--- src/rtl/cp0_pkg.sv ---
// Shared CP0 constants: register numbers, SR/Cause field positions and exception codes.
// Also holds the helpers that pack the register fields into the 32-bit mfc0 read views.
package cp0_pkg;

    localparam logic [4:0] REG_SR    = 5'd12;
    localparam logic [4:0] REG_CAUSE = 5'd13;
    localparam logic [4:0] REG_EPC   = 5'd14;
    localparam logic [4:0] REG_PRID  = 5'd15;

    localparam int SR_IE_BIT    = 0;
    localparam int SR_EXL_BIT   = 1;
    localparam int SR_IM_LSB    = 10;
    localparam int SR_IM_MSB    = 15;
    localparam int CAUSE_BD_BIT = 31;
    localparam int CAUSE_IP_LSB = 10;
    localparam int CAUSE_IP_MSB = 15;
    localparam int CAUSE_EC_LSB = 2;
    localparam int CAUSE_EC_MSB = 6;

    localparam logic [4:0] EXC_INT  = 5'd0;
    localparam logic [4:0] EXC_ADEL = 5'd4;
    localparam logic [4:0] EXC_ADES = 5'd5;
    localparam logic [4:0] EXC_RI   = 5'd10;
    localparam logic [4:0] EXC_OV   = 5'd12;

    function automatic logic [31:0] pack_sr(input logic [5:0] im,
                                            input logic       exl,
                                            input logic       ie);
        logic [31:0] r;
        r = '0;
        r[SR_IM_MSB:SR_IM_LSB] = im;
        r[SR_EXL_BIT]          = exl;
        r[SR_IE_BIT]           = ie;
        return r;
    endfunction

    function automatic logic [31:0] pack_cause(input logic       bd,
                                               input logic [5:0] ip,
                                               input logic [4:0] ec);
        logic [31:0] r;
        r = '0;
        r[CAUSE_BD_BIT]                = bd;
        r[CAUSE_IP_MSB:CAUSE_IP_LSB]   = ip;
        r[CAUSE_EC_MSB:CAUSE_EC_LSB]   = ec;
        return r;
    endfunction

endpackage

--- src/rtl/cp0_irq_if.sv ---
// Pipeline <-> CP0 connection: mfc0/mtc0 access, commit-stage exception info, interrupt lines
// and the take/vector/EPC results returned to the pipeline.
interface cp0_irq_if;
  logic [4:0]  addr;
  logic        we;
  logic [31:0] din;
  logic [31:0] dout;
  logic [29:0] pc;
  logic        bd;
  logic        exc_valid;
  logic [4:0]  exc_code;
  logic [5:0]  hwint;
  logic        eret;
  logic        take;
  logic [31:0] vec_out;
  logic [31:0] epc_out;

  modport master (
    output addr, we, din, pc, bd, exc_valid, exc_code, hwint, eret,
    input  dout, take, vec_out, epc_out
  );

  modport slave (
    input  addr, we, din, pc, bd, exc_valid, exc_code, hwint, eret,
    output dout, take, vec_out, epc_out
  );
endinterface

--- src/rtl/cp0_int_arb.sv ---
// Combinational request/priority logic: interrupts beat synchronous exceptions,
// and everything is suppressed while EXL is set.
module cp0_int_arb
  import cp0_pkg::*;
(
  input  logic       ie_i,
  input  logic       exl_i,
  input  logic [5:0] im_i,
  input  logic [5:0] hwint_i,
  input  logic       exc_valid_i,
  input  logic [4:0] exc_code_i,
  output logic       take_o,
  output logic [4:0] code_o
);

  logic [5:0] pend;
  logic       int_req;
  logic       exc_req;

  // Live lines are used so a level asserted this cycle is taken this cycle.
  genvar gi;
  generate
    for (gi = 0; gi < 6; gi++) begin : g_mask
      assign pend[gi] = hwint_i[gi] & im_i[gi];
    end
  endgenerate

  assign int_req = ie_i & ~exl_i & (|pend);
  assign exc_req = exc_valid_i & ~exl_i;
  assign take_o  = int_req | exc_req;
  assign code_o  = int_req ? EXC_INT : exc_code_i;

endmodule

--- src/rtl/cp0_irq.sv ---
// CP0 SR/Cause/EPC/PRID register file with exception/interrupt entry and eret return.
// EPC is stored as a word address; its low two bits always read as zero.
module cp0_irq
  import cp0_pkg::*;
#(
  parameter logic [31:0] PRID    = 32'h2020_0001,
  parameter logic [31:0] HANDLER = 32'h0000_4180
) (
  input  logic         clk,
  input  logic         rst_n,
  cp0_irq_if.slave     bus
);

  logic [5:0]  im_q, im_d;
  logic        exl_q, exl_d;
  logic        ie_q, ie_d;
  logic        bd_q, bd_d;
  logic [5:0]  ip_q, ip_d;
  logic [4:0]  ec_q, ec_d;
  logic [29:0] epc_q, epc_d;

  logic        take_arb;
  logic [4:0]  code_arb;
  logic        unused_din_bits;

  assign unused_din_bits = ^bus.din[1:0];

  cp0_int_arb u_arb (
    .ie_i        (ie_q),
    .exl_i       (exl_q),
    .im_i        (im_q),
    .hwint_i     (bus.hwint),
    .exc_valid_i (bus.exc_valid),
    .exc_code_i  (bus.exc_code),
    .take_o      (take_arb),
    .code_o      (code_arb)
  );

  always_comb begin
    im_d  = im_q;
    exl_d = exl_q;
    ie_d  = ie_q;
    bd_d  = bd_q;
    ip_d  = bus.hwint;
    ec_d  = ec_q;
    epc_d = epc_q;
    if (take_arb) begin
      // Entry wins over any mtc0 in the same cycle; a delay-slot fault restarts at the branch.
      exl_d = 1'b1;
      ec_d  = code_arb;
      bd_d  = bus.bd;
      epc_d = bus.bd ? (bus.pc - 30'd1) : bus.pc;
    end else begin
      if (bus.we) begin
        case (bus.addr)
          REG_SR: begin
            im_d  = bus.din[SR_IM_MSB:SR_IM_LSB];
            exl_d = bus.din[SR_EXL_BIT];
            ie_d  = bus.din[SR_IE_BIT];
          end
          REG_EPC: epc_d = bus.din[31:2];
          default: ;
        endcase
      end
      if (bus.eret) begin
        exl_d = 1'b0;
      end
    end
  end

  always_ff @(posedge clk or negedge rst_n) begin
    if (!rst_n) begin
      im_q  <= '0;
      exl_q <= 1'b0;
      ie_q  <= 1'b0;
      bd_q  <= 1'b0;
      ip_q  <= '0;
      ec_q  <= '0;
      epc_q <= '0;
    end else begin
      im_q  <= im_d;
      exl_q <= exl_d;
      ie_q  <= ie_d;
      bd_q  <= bd_d;
      ip_q  <= ip_d;
      ec_q  <= ec_d;
      epc_q <= epc_d;
    end
  end

  always_comb begin
    bus.dout = '0;
    case (bus.addr)
      REG_SR:    bus.dout = pack_sr(im_q, exl_q, ie_q);
      REG_CAUSE: bus.dout = pack_cause(bd_q, ip_q, ec_q);
      REG_EPC:   bus.dout = {epc_q, 2'b00};
      REG_PRID:  bus.dout = PRID;
      default:   bus.dout = '0;
    endcase
  end

  // A pending synchronous exception must not flush the pipeline while held in reset.
  assign bus.take    = take_arb & rst_n;
  assign bus.vec_out = HANDLER;
  assign bus.epc_out = {epc_q, 2'b00};

endmodule
--- src/flat_wrapper.sv ---
// flat-port wrapper written by rule: the top's interface ports become plain ports
module cp0_irq_flat import cp0_pkg::*;
#(
  parameter logic [31:0] PRID    = 32'h2020_0001,
  parameter logic [31:0] HANDLER = 32'h0000_4180
)
  (clk, rst_n, bus_addr, bus_we, bus_din, bus_pc, bus_bd, bus_exc_valid, bus_exc_code, bus_hwint, bus_eret, bus_dout, bus_take, bus_vec_out, bus_epc_out);
  cp0_irq_if bus_i ();
  input  logic clk;
  input  logic rst_n;
  input wire logic [$bits(bus_i.addr)-1:0] bus_addr;
  input wire logic [$bits(bus_i.we)-1:0] bus_we;
  input wire logic [$bits(bus_i.din)-1:0] bus_din;
  input wire logic [$bits(bus_i.pc)-1:0] bus_pc;
  input wire logic [$bits(bus_i.bd)-1:0] bus_bd;
  input wire logic [$bits(bus_i.exc_valid)-1:0] bus_exc_valid;
  input wire logic [$bits(bus_i.exc_code)-1:0] bus_exc_code;
  input wire logic [$bits(bus_i.hwint)-1:0] bus_hwint;
  input wire logic [$bits(bus_i.eret)-1:0] bus_eret;
  output wire logic [$bits(bus_i.dout)-1:0] bus_dout;
  output wire logic [$bits(bus_i.take)-1:0] bus_take;
  output wire logic [$bits(bus_i.vec_out)-1:0] bus_vec_out;
  output wire logic [$bits(bus_i.epc_out)-1:0] bus_epc_out;
  assign bus_i.addr = bus_addr;
  assign bus_i.we = bus_we;
  assign bus_i.din = bus_din;
  assign bus_i.pc = bus_pc;
  assign bus_i.bd = bus_bd;
  assign bus_i.exc_valid = bus_exc_valid;
  assign bus_i.exc_code = bus_exc_code;
  assign bus_i.hwint = bus_hwint;
  assign bus_i.eret = bus_eret;
  assign bus_dout = bus_i.dout;
  assign bus_take = bus_i.take;
  assign bus_vec_out = bus_i.vec_out;
  assign bus_epc_out = bus_i.epc_out;
  cp0_irq #(.PRID(PRID), .HANDLER(HANDLER)) u_core (.clk(clk), .rst_n(rst_n), .bus(bus_i));
endmodule
--- config.mk ---
export PLATFORM = asap7
export DESIGN_NAME = cp0_irq_flat
export DESIGN_NICKNAME = d
export VERILOG_FILES = /design/src/rtl/cp0_pkg.sv /design/src/rtl/cp0_irq_if.sv /design/src/rtl/cp0_int_arb.sv /design/src/rtl/cp0_irq.sv /design/src/flat_wrapper.sv
export SDC_FILE = /design/constraint.sdc
export NUM_CORES = 1
export LEC_CHECK = 0
export ABC_AREA = 1
export BUFFER_PORTS_ARGS = -buffer_cell BUFx2_ASAP7_75t_R
export CORE_MARGIN = 1.2
export CORE_UTILIZATION = 35
export CORNER = BC
export DETAILED_ROUTE_END_ITERATION = 7
export SLEW_MARGIN = 20
export SYNTH_ARGS = -nofsm -noshare
export SYNTH_HDL_FRONTEND = slang
export SYNTH_SLANG_ARGS = --single-unit
--- constraint.sdc ---
# times in ps, capacitances in fF
create_clock -name clk -period 480 [get_ports clk]
set_clock_uncertainty 5 [all_clocks]
set_input_delay 48 -clock clk [delete_from_list [all_inputs] [get_ports clk]]
set_output_delay 48 -clock clk [all_outputs]
set_load 1 [all_outputs]
After elaboration in Yosys (flattened, before gate mapping) --
Index checks and enable logic that the tools add are counted.
Storage, ports and cells: register bits 50, input port bits 84, word-level logic and storage cells 43
Operators by class: $add $sub $neg 1, equal/unequal tests 4, muxes and demuxes 10, bitwise operators 13, reductions and logical operators 8
Operators with widths (count):
- $pmux 32 s4 | 1
- $mux 30 | 4
- $sub 30x1->30 const B | 1
- $eq 5x4->1 const B | 4
- $and 1x1->1 | 10
- $reduce_bool 3->1 | 2
- $reduce_or 6->1 | 1
- $mux 5 | 1
- $mux 1 | 4
- $reduce_and 2->1 | 2
- $reduce_bool 2->1 | 2
- $reduce_and 3->1 | 1
- $not 1->1 | 2
- $or 1x1->1 | 1

Longest topological paths before layout --
Gate-level depths: netlist (run 1).
depth in word-level cells 6, depth in mapped cells 10, depth with buffers taken out 9

Cells and area by module --
Synthesis (run 1) repeated with hierarchy kept, for this count alone.
Unflattened totals: cells, all modules 522, area total of the unflattened synthesis 62.125 sq um
Modules (own cells, without submodules):
- cp0_irq | instances 1, cells each 494, area an instance 59.151 sq um, sequential area each 18.954 sq um
- cp0_int_arb | instances 1, cells each 28, area an instance 2.974 sq um, sequential area each 0.000 sq um

Worst setup path after synthesis (run 1) --
Ideal clock, no wire load.
path kind register to output, start point register u_core.im_q[4], end point output bus_take, arrival 162.4 ps, data required time 427.0 ps, setup slack 264.6 ps, stages on the path, launching flop included 7, path through DFFASRHQNx1 INVx1 AOI22x1 AO31x2 NAND2x1 BUFx3 AND2x2
On the way: word-level cells in the longest chain between the ends 5
RTL lines:
- start: declaration | line cp0_irq.sv:14 | logic [5:0] im_q, im_d;
- start signal: assignment | line cp0_irq.sv:81 | im_q <= im_d;
- $and 1x1->1 | line cp0_int_arb.sv:24 | assign pend[gi] = hwint_i[gi] & im_i[gi];
- $reduce_or 6->1 | line cp0_int_arb.sv:28 | assign int_req = ie_i & ~exl_i & (|pend);
- $and 1x1->1 | line cp0_int_arb.sv:28
- $or 1x1->1 | line cp0_int_arb.sv:30 | assign take_o = int_req | exc_req;
- $and 1x1->1 | line cp0_irq.sv:103 | assign bus.take = take_arb & rst_n;
- end: declaration | line flat_wrapper.sv:21 | output wire logic [$bits(bus_i.take)-1:0] bus_take;
No other way between the ends.

Final worst setup path (run 1) --
Ends and elaborated chain as after synthesis.

==> impl_results.md, run 1 <==
- Die Area: 252 um^2
- M4 WL post-DR: 168 um
- FF/Latch Area: 19.0 um^2
- Total power divided by cell area: 11500 nW/um^2
- Max-slew violation count: 0
- Post-Synthesis Cells: 531
- Max VDD drop: 3120 uV
- Core Footprint: approximately 180 um^2
- Synth top cells by count: INVx1, NOR2x1, NAND2x1
- Register area share after synthesis: between 20% and 30%
- #FFs+latches synth: 50
- Clock Sinks: 50
- Post-synth top area share: 29.9%
- Antenna viol nets, final: 0
- Slew at the pin closest to its max-slew limit: 150 ps
- Total chip power: slightly below 0.9 mW
- Data required time of the worst path: approximately 430 ps
- Slew Limit Headroom: 53.3%
- Synth cell types: 37
- Most frequent cell after synthesis: INVx1
- Outcome: finished, final reports clean
- DR DRC count: 0
- Ratio of cells with drive above 1 in the final layout: 31.4%
- Initial Utilization: approximately 36%
- Crit path time final: 297 ps
- CP arrival: 244 ps
- Final period util: 61.8%
- Post-CTS sizing: 0
- Die height: about 16 um
- Worst min path class: input port to flip-flop
- Total GRT Usage: 7.97%
- DR WL M3: 774 um
- Post-CTS setup buffer count: 0
- Post-layout net count: 807
- Rows: 49
- Area occupied by multi-input gates: 36.1 um^2
- LEAKAGE: roughly 38 nW
- Synth Warn #: 1
- Detailed Route Iter0 Violations: 72
- Filler cell count: 1005
- Gp weighted congestion: 0.557
- Routed WL: between 1.5 and 2 mm
- TritonRoute pass-1 iters: 4
- WL per Instance: 2.03 um
- Number of global-route vias before repair: 4862
- Number of diodes: 0
- Crit end category: output port
- RSZ-0062 raised after global routing: false
- Area of the mapped netlist: 63.5 um^2
- Synth top area cells: DFFASRHQNx1, NOR2x1, NAND2x1
- M2 Wirelength: 621 um
- Total of max-cap violations: 0
- Critical path peak fanout: 25
- Setup violations, final: 0
- Post-synth ARST share: 100%
- First-pass GRT wire length: 2.52 mm
- Post-synthesis area per instance: ~0.12 um^2
- Detailed Place HPWL: 1.42 mm
- Input/output buffers: 146
- Via count: 5078
- Critical path type: flip-flop to output port
- Clock transition at path regs: approximately 21 ps
- Pin count of the biggest net entering global routing: 52
- GR Overflow Total: 0
- Vias per cell: a little over 6
- Final hold viol count: 0
- Die W: roughly 16 um
- CTS tree: done
- Top-level port count: between 150 and 200
- H-tree levels: 2
- Setup TNS Final: 0 ps
- Layout area overhead: 22.6%
- Max frequency: 3.37 GHz
- CP Launch Type: flip-flop
- Clock Latency Late Sink: approximately 44 ps
- Ys flop type: DFFASRHQNx1
- Clock root cell: BUFx4
- CTS max path bufs: 2
- Yosys top cell by area: DFFASRHQNx1
- Clock buffer count from CTS: 5
## flip-flops by register name, summed over array words and instances, names as in the netlist
name	cells
u_core.epc_q	30
u_core.im_q	6
u_core.ip_q	6
u_core.ec_q	5
u_core.bd_q	1
u_core.exl_q	1
u_core.ie_q	1
## worst max-delay path, stage by stage (launching register included)
cell and delay (ps):
DFFASRHQNx1 47, INVx1 12, AOI22x1 18, AO31x2 26, NAND2x1 8, BUFx3 31, AND2x2 30, BUFx2 14
## repair_timing
action                                  CTS  global route
hold buffers                              6             0
hold endpoints to repair                  6             0
endpoints found under the setup margin    0             0
## worst paths after layout
kind	startpoint	to	slack, ps	cells past startpoint
setup / recovery	u_core.im_q[4]	bus_take	183	7
hold / removal	bus_hwint[2]	u_core.ip_q[2]	9	2
setup reg to reg	u_core.im_q[4]	u_core.ie_q	219	8
hold reg to reg	u_core.epc_q[5]	u_core.epc_q[5]	35	1
max in group asynchronous	rst_n	u_core.epc_q[17]	414	2
min in group asynchronous	rst_n	u_core.ie_q	23	2
## power breakdown
part	total [mW]	switching (mW)	internal (mW)
combinational	0.523	0.317	0.206
sequential	0.281	0.0280	0.253
clock	0.0892	0.0524	0.0368
total	0.893	0.397	0.496
## kinds of logic (layout without fill, tap and decap cells)
| family | Yosys count | count (layout) | share of synthesized area, % |
|---|---|---|---|
| AO/OA/AOI/OAI | 122 | 122 | 21.9 |
| flip-flops | 50 | 50 | 29.9 |
| buffers and inverters | 142 | 253 | 13.2 |
| other | 2 | 84 | 0.138 |
| AND/OR/NAND/NOR | 201 | 201 | 31.4 |
| XOR/XNOR | 14 | 14 | 3.54 |
## metrics by stage
step                      setup WS, ps  utilization [%]  hold slack [ps]  cells  area [um^2]
final                              183             43.9             8.88    822         77.8
after global routing               174             43.9             7.53    822         77.8
after CTS                          184             43.9             8.28    822         77.8
after detailed placement           159             43.2             34.7    808         76.6
after global placement             162             43.2             34.1    808         76.6
after floorplan                    265                -             26.1    613         67.1
## per-layer routing
metal	part of all wire (%)	vias to the layer above	global-route usage, %
M7	0	-	0
M5	6.2	0	3.07
M1	-	1946	-
M3	46	373	15.6
M6	0	0	0
M4	10	105	2.24
M2	37	2654	18.1
## cell usage in the layout (no fill, tap or decap), types with 10 or more instances in the layout
master | netlist | routed
AO21x1 | 23 | 23
TIELOx1 | 1 | 31
OAI21x1 | 41 | 41
TIEHIx1 | 1 | 53
AOI21x1 | 32 | 32
NAND3x1 | 10 | 10
NAND2x2 | 12 | 12
INVx1 | 82 | 82
NAND2x1 | 59 | 59
AND2x2 | 16 | 16
NOR2x1 | 64 | 64
BUFx2 | 43 | 152
DFFASRHQNx1 | 50 | 50
AND3x1 | 29 | 29
## layout make-up
cell class,count,area share [%]
Timing Repair Buffer,155,14.6
Tap cell,98,3.67
Multi-Input combinational cell,337,46.4
Clock inverter,2,0.187
Sequential cell,50,24.3
Tie cell,84,4.72
Clock buffer,6,0.880
Inverter,90,5.26
No activity file was read; power rests on OpenSTA's default activity.
==> run 2, diff against run 1 <==
==> constraint.sdc (replaced) <==
# times in ps, capacitances in fF
create_clock -name clk -period 300 [get_ports clk]
set_clock_uncertainty 5 [all_clocks]
set_input_delay 30 -clock clk [delete_from_list [all_inputs] [get_ports clk]]
set_output_delay 30 -clock clk [all_outputs]
set_load 1 [all_outputs]
==> run 2 against run 1 <==
Via count is 3.7% higher. Combinational power rose by 61%. Sequential power up 60%.
==> impl_results.md, run 2 (synthesis results as in run 1) <==
- Die Area: 252 um^2
- Number of diodes: 0
- Total chip power: 1.42 mW
- Number of global-route vias before repair: 5099
- LEAKAGE: roughly 40 nW
- Layout area overhead: 26.8%
- Input/output buffers: 146
- Crit end category: output port
- Pin count of the biggest net entering global routing: 44
- Setup violations, final: 0
- Biggest regs: u_core.epc_q (30), u_core.im_q (6), u_core.ip_q (6)
- Routed WL: 1.70 mm
- RSZ-0062 raised after global routing: false
- CP arrival: around 240 ps
- Detailed Route Iter0 Violations: 75
- Core Util, Final: 45.4%
- Data required time of the worst path: 265 ps
- Core Footprint: 177 um^2
- Slew at the pin closest to its max-slew limit: about 110 ps
- WHS: 0.407 ps
- WL per Instance: between 1.5 and 2 um
- Slew Limit Headroom: 66.4%
- Worst r2r dst: u_core.epc_q[28]
- M3 Usage GRT: 16.2%
- CTS max path bufs: 2
- Clock buffer count from CTS: 5
- Reg-to-Reg Start: u_core.im_q[4]
- Max frequency: 3.68 GHz
- Final Non-Filler Cells: 858
- Antenna viol nets, final: 0
- Via count: 5267
- Detailed Place HPWL: 1.44 mm
- Die height: roughly 16 um
- Total GRT Usage: 8.13%
- CTS tree: done
- Post-layout net count: 843
- Pre-CTS setup slack: 62.8 ps
- Post-CTS setup buffer count: 0
- Clock Sinks: 50
- R2R cell count: 8
- Gp weighted congestion: 0.581
- Clock root cell: BUFx4
- Total of max-cap violations: 0
- H-tree levels: 2
- CP Launch Type: flip-flop
- DR DRC count: 0
- Initial Utilization: approximately 36%
- Total power divided by cell area: roughly 18000 nW/um^2
- GR Util M2: between 10% and 20%
- Critical path type: flip-flop to output port
- Rows: between 40 and 50
- First-pass GRT wire length: 2.60 mm
- Most frequent cells in the layout: BUFx2, INVx1, NOR2x1, NAND2x1, TIEHIx1
- TritonRoute pass-1 iters: 4
- Placed insts: 810
- Critical path peak fanout: 12
- Reg2Reg Setup Slack: 67 ps
- Finished Cell Area: 80.5 um^2
- GR Util M4: 2.56%
- GR Overflow Total: 0
- Top-level port count: 181
- Top reg by flops: u_core.epc_q
- Vias per cell: 6.14
- Global route hottest layer: M2
- Clock Latency Late Sink: 44 ps
- Final hold viol count: 0
- Max-slew violation count: 0
- Worst min path class: input port to async pin
- Dpl cell area: 76.9 um^2
- Final period util: approximately nine tenths
- Ratio of cells with drive above 1 in the final layout: 34.6%
- Die W: around 16 um
- Clock transition at path regs: between 20 and 25 ps
- Commonest non-fill, non-tap cell in the layout: BUFx2
- Max VDD drop: 6230 uV
- Crit path time final: between 200 and 300 ps
- Largest register FFs: 30
- Worst setup margin: 28.6 ps
- Outcome: finished, final reports clean
- Setup TNS Final: 0 ps
-- run 2: changes by cell type in the layout (fill, tap and decap cells not counted), sizes merged --
cell	change
BUF	+36
-- run 2: critical path: stages, from the launching register on --
cell	delay [ps]
DFFASRHQNx1	47
INVx1	12
AOI22x1	18
AO31x2	27
NAND2x1	40
AND2x2	31
BUFx2	14
-- run 2: routing by layer --
metal  wire length, um  share of wire (%)  vias to the layer above
M7                   0                  0                        -
M6                   0                  0                        0
M5                 103                6.1                        0
M4                 184                 11                      110
M3                 788                 46                      353
M2                 619                 36                     2786
M1                   -                  -                     2018
-- run 2: timing repair --
item	CTS	global route
endpoints found under the hold margin	51	3
hold buffers	37	3
endpoints found under the setup margin	0	0
gates resized for setup	0	0
-- run 2: worst max path at each step --
stage                   start                to  slack, ps  cells past startpoint
2_1_floorplan  u_core.im_q[4]          bus_take        103                      6
3_5_place_dp      bus_addr[1]  u_core.epc_q[14]         63                      9
5_1_grt        u_core.im_q[4]          bus_take         18                      6
6_report       u_core.im_q[4]          bus_take         29                      6
4_1_cts        u_core.im_q[4]          bus_take         27                      6
3_3_place_gp      bus_addr[1]  u_core.epc_q[14]         66                      9
-- run 2: layout make-up --
| type | instances | area (um^2) |
|---|---|---|
| Clock buffer | 6 | 0.583 |
| Timing Repair Buffer | 191 | 14.1 |
| Tie cell | 84 | 3.67 |
| Inverter | 90 | 4.10 |
| Sequential cell | 50 | 19.0 |
| Tap cell | 98 | 2.86 |
| Multi-Input combinational cell | 337 | 36.1 |
| Fill cell | 992 | 96.7 |
| Clock inverter | 2 | 0.160 |
-- run 2: report_power, final --
group	leakage (nW)	internal [mW]	switching, mW
registers	5.88	0.405	0.0455
clock network	0.538	0.0485	0.0838
logic	33.7	0.330	0.512
total	40.2	0.783	0.642
==> run 3, diff against run 2 <==
--- a/config.mk
+++ b/config.mk
@@ -10,7 +10,9 @@
 export CORE_MARGIN = 1.2
 export CORE_UTILIZATION = 35
 export CORNER = BC
+export CTS_BUF_LIST = BUFx8_ASAP7_75t_R BUFx16f_ASAP7_75t_R
 export DETAILED_ROUTE_END_ITERATION = 7
+export PLACE_DENSITY = 0.73
 export SLEW_MARGIN = 20
 export SYNTH_ARGS = -nofsm -noshare
 export SYNTH_HDL_FRONTEND = slang
==> run 3 against run 2 <==
Sequential share of layout area up 0.43 points. Critical path depth unchanged. Global-route usage down 0.15 points. Cell count down 2.9%. Clock-buffer cell count unchanged. Sequential power about the same. Via count down 2.5%. Register-to-register slack worse by 2 ps. Cell area down 1.8%. Power up 2.8%. Combinational power down 1%. Largest cell class unchanged.
==> impl_results.md, run 3 (synthesis results as in run 1) <==
- Pre-CTS setup slack: 60.4 ps
- Antenna viol nets, final: 0
- Commonest non-fill, non-tap cell in the layout: BUFx2
- CP arrival: 222 ps
- LEAKAGE: 39.5 nW
- Hold path cells: 2
- Detailed Route Iter0 Violations: 94
- Crit path time final: around 260 ps
- Worst min path class: input port to flip-flop
- Pint: 0.823 mW
- Max frequency: around 4 GHz
- Worst path depth: 6
- Worst setup margin: 42.9 ps
- Vias per cell: between 6 and 7
- RSZ-0062 raised after global routing: false
- Sw frac: 43.8%
- Top reg by flops: u_core.epc_q
- Post-layout net count: 818
- Placed insts: roughly 800
- Final hold viol count: 0
- Final Non-Filler Cells: around 830
- Slew at the pin closest to its max-slew limit: 116 ps
- Filler cell count: 1011
- CP bufs+invs: 2
- Max-slew violation count: 0
- First-pass GRT wire length: about 2.5 mm
- Top-level port count: 181
- Clock Latency Late Sink: between 30 and 40 ps
- Clock buffer count from CTS: 5
- Rows: slightly below 50
- Slowest cell on the critical path: DFFASRHQNx1
- Die Area: 252 um^2
- Outcome: finished, final reports clean
- Max VDD drop: 5920 uV
- Via count: between 5000 and 6000
- Number of diodes: 0
- Crit-path max cell delay: 45 ps
- Total of max-cap violations: 0
- Crit path max-delay family: simple AND/OR/NAND/NOR gates
- Total chip power: 1.46 mW
- Ratio of cells with drive above 1 in the final layout: 32.2%
- Pin count of the biggest net entering global routing: 51
- Clock power frac: 12.4%
- Data required time of the worst path: between 200 and 300 ps
- Dpl cell area: 76.8 um^2
- Gp weighted congestion: 0.580
- CP Launch Type: flip-flop
- Initial Utilization: 35.8%
- Critical path peak fanout: 11
- Most frequent cells in the layout: BUFx2, INVx1, NOR2x1, NAND2x1, TIEHIx1
- Core Util, Final: 44.6%
- WL per Instance: 2.01 um
- CTS max path bufs: 2
- Largest register FFs: 30
- Routed WL: 1.67 mm
- Total power divided by cell area: between 15000 and 20000 nW/um^2
- Core Footprint: 177 um^2
- Sequential power share: between 30% and 40%
- Post-CTS setup buffer count: 0
- Critical path type: flip-flop to output port
- TritonRoute pass-1 iters: 3
- Slew Limit Headroom: 63.7%
- Die height: around 16 um
- Detailed Place HPWL: 1.42 mm
- Combinational cell fraction of total power: 56.7%
- Clock root cell: BUFx8
- DR DRC count: 0
- Crit end category: output port
- Number of global-route vias before repair: 4775
- Psw: 0.641 mW
- Setup violations, final: 0
- Final period util: 85.7%
- Finished Cell Area: 79.1 um^2
- Setup TNS Final: 0 ps
- Layout area overhead: 24.6%
- FF/Latch Area: 19.0 um^2
- Total GRT Usage: 7.98%
- Area occupied by multi-input gates: 36.1 um^2
- Clock Sinks: 50
- Worst-path cell chain: INVx1 -> AOI22x1 -> AO31x2 -> NAND2x1 -> AND2x2 -> BUFx2
- Input/output buffers: roughly 150
- CTS tree: done
- Clock transition at path regs: 15 ps
- R2R cell count: 8
- WHS: 0.776 ps
- H-tree levels: 2
- GR Overflow Total: 0
- Biggest regs: u_core.epc_q (30), u_core.im_q (6), u_core.ip_q (6)
- Die W: ~16 um
## run 3: final cells by class
type	instances	area share, %
multi-input combinational	337	45.6
sequential	50	24.0
timing repair buffer	166	15.5
inverter	90	5.18
tie	84	4.65
tap	98	3.61
clock buffer	6	1.33
clock inverter	2	0.184
## run 3: repair_timing
action,4_1_cts,5_1_grt
endpoints found under the hold margin,7,3
setup endpoints to repair,0,0
resized for setup,0,0
hold buffers,12,3
## run 3: metal layers
metal  wire (um)  vias up  global-route usage [%]
M3           758      367                    15.5
M6             0        0                       0
M7             0        -                       0
M1             -     1968                       -
M4           170      123                    2.10
M5           145        0                    3.73
M2           600     2678                    17.8
## run 3: final timing paths
path                       slack (ps)                to             from
max in group asynchronous         243  u_core.epc_q[21]            rst_n
max reg2reg                        65  u_core.epc_q[28]   u_core.im_q[4]
max                                43          bus_take   u_core.im_q[4]
min reg2reg                        37   u_core.epc_q[3]  u_core.epc_q[3]
min in group asynchronous          21    u_core.ip_q[0]            rst_n
min                               0.8    u_core.ip_q[5]     bus_hwint[5]
## run 3: power by group through the flow
stage	sequential, mW	clock (mW)	combinational, mW
after floorplan	0.453	0	0.650
after global placement	0.459	0	0.819
after detailed placement	0.459	0	0.826
after CTS	0.453	0.182	0.831
after global routing	0.459	0.188	0.873
final	0.453	0.181	0.830
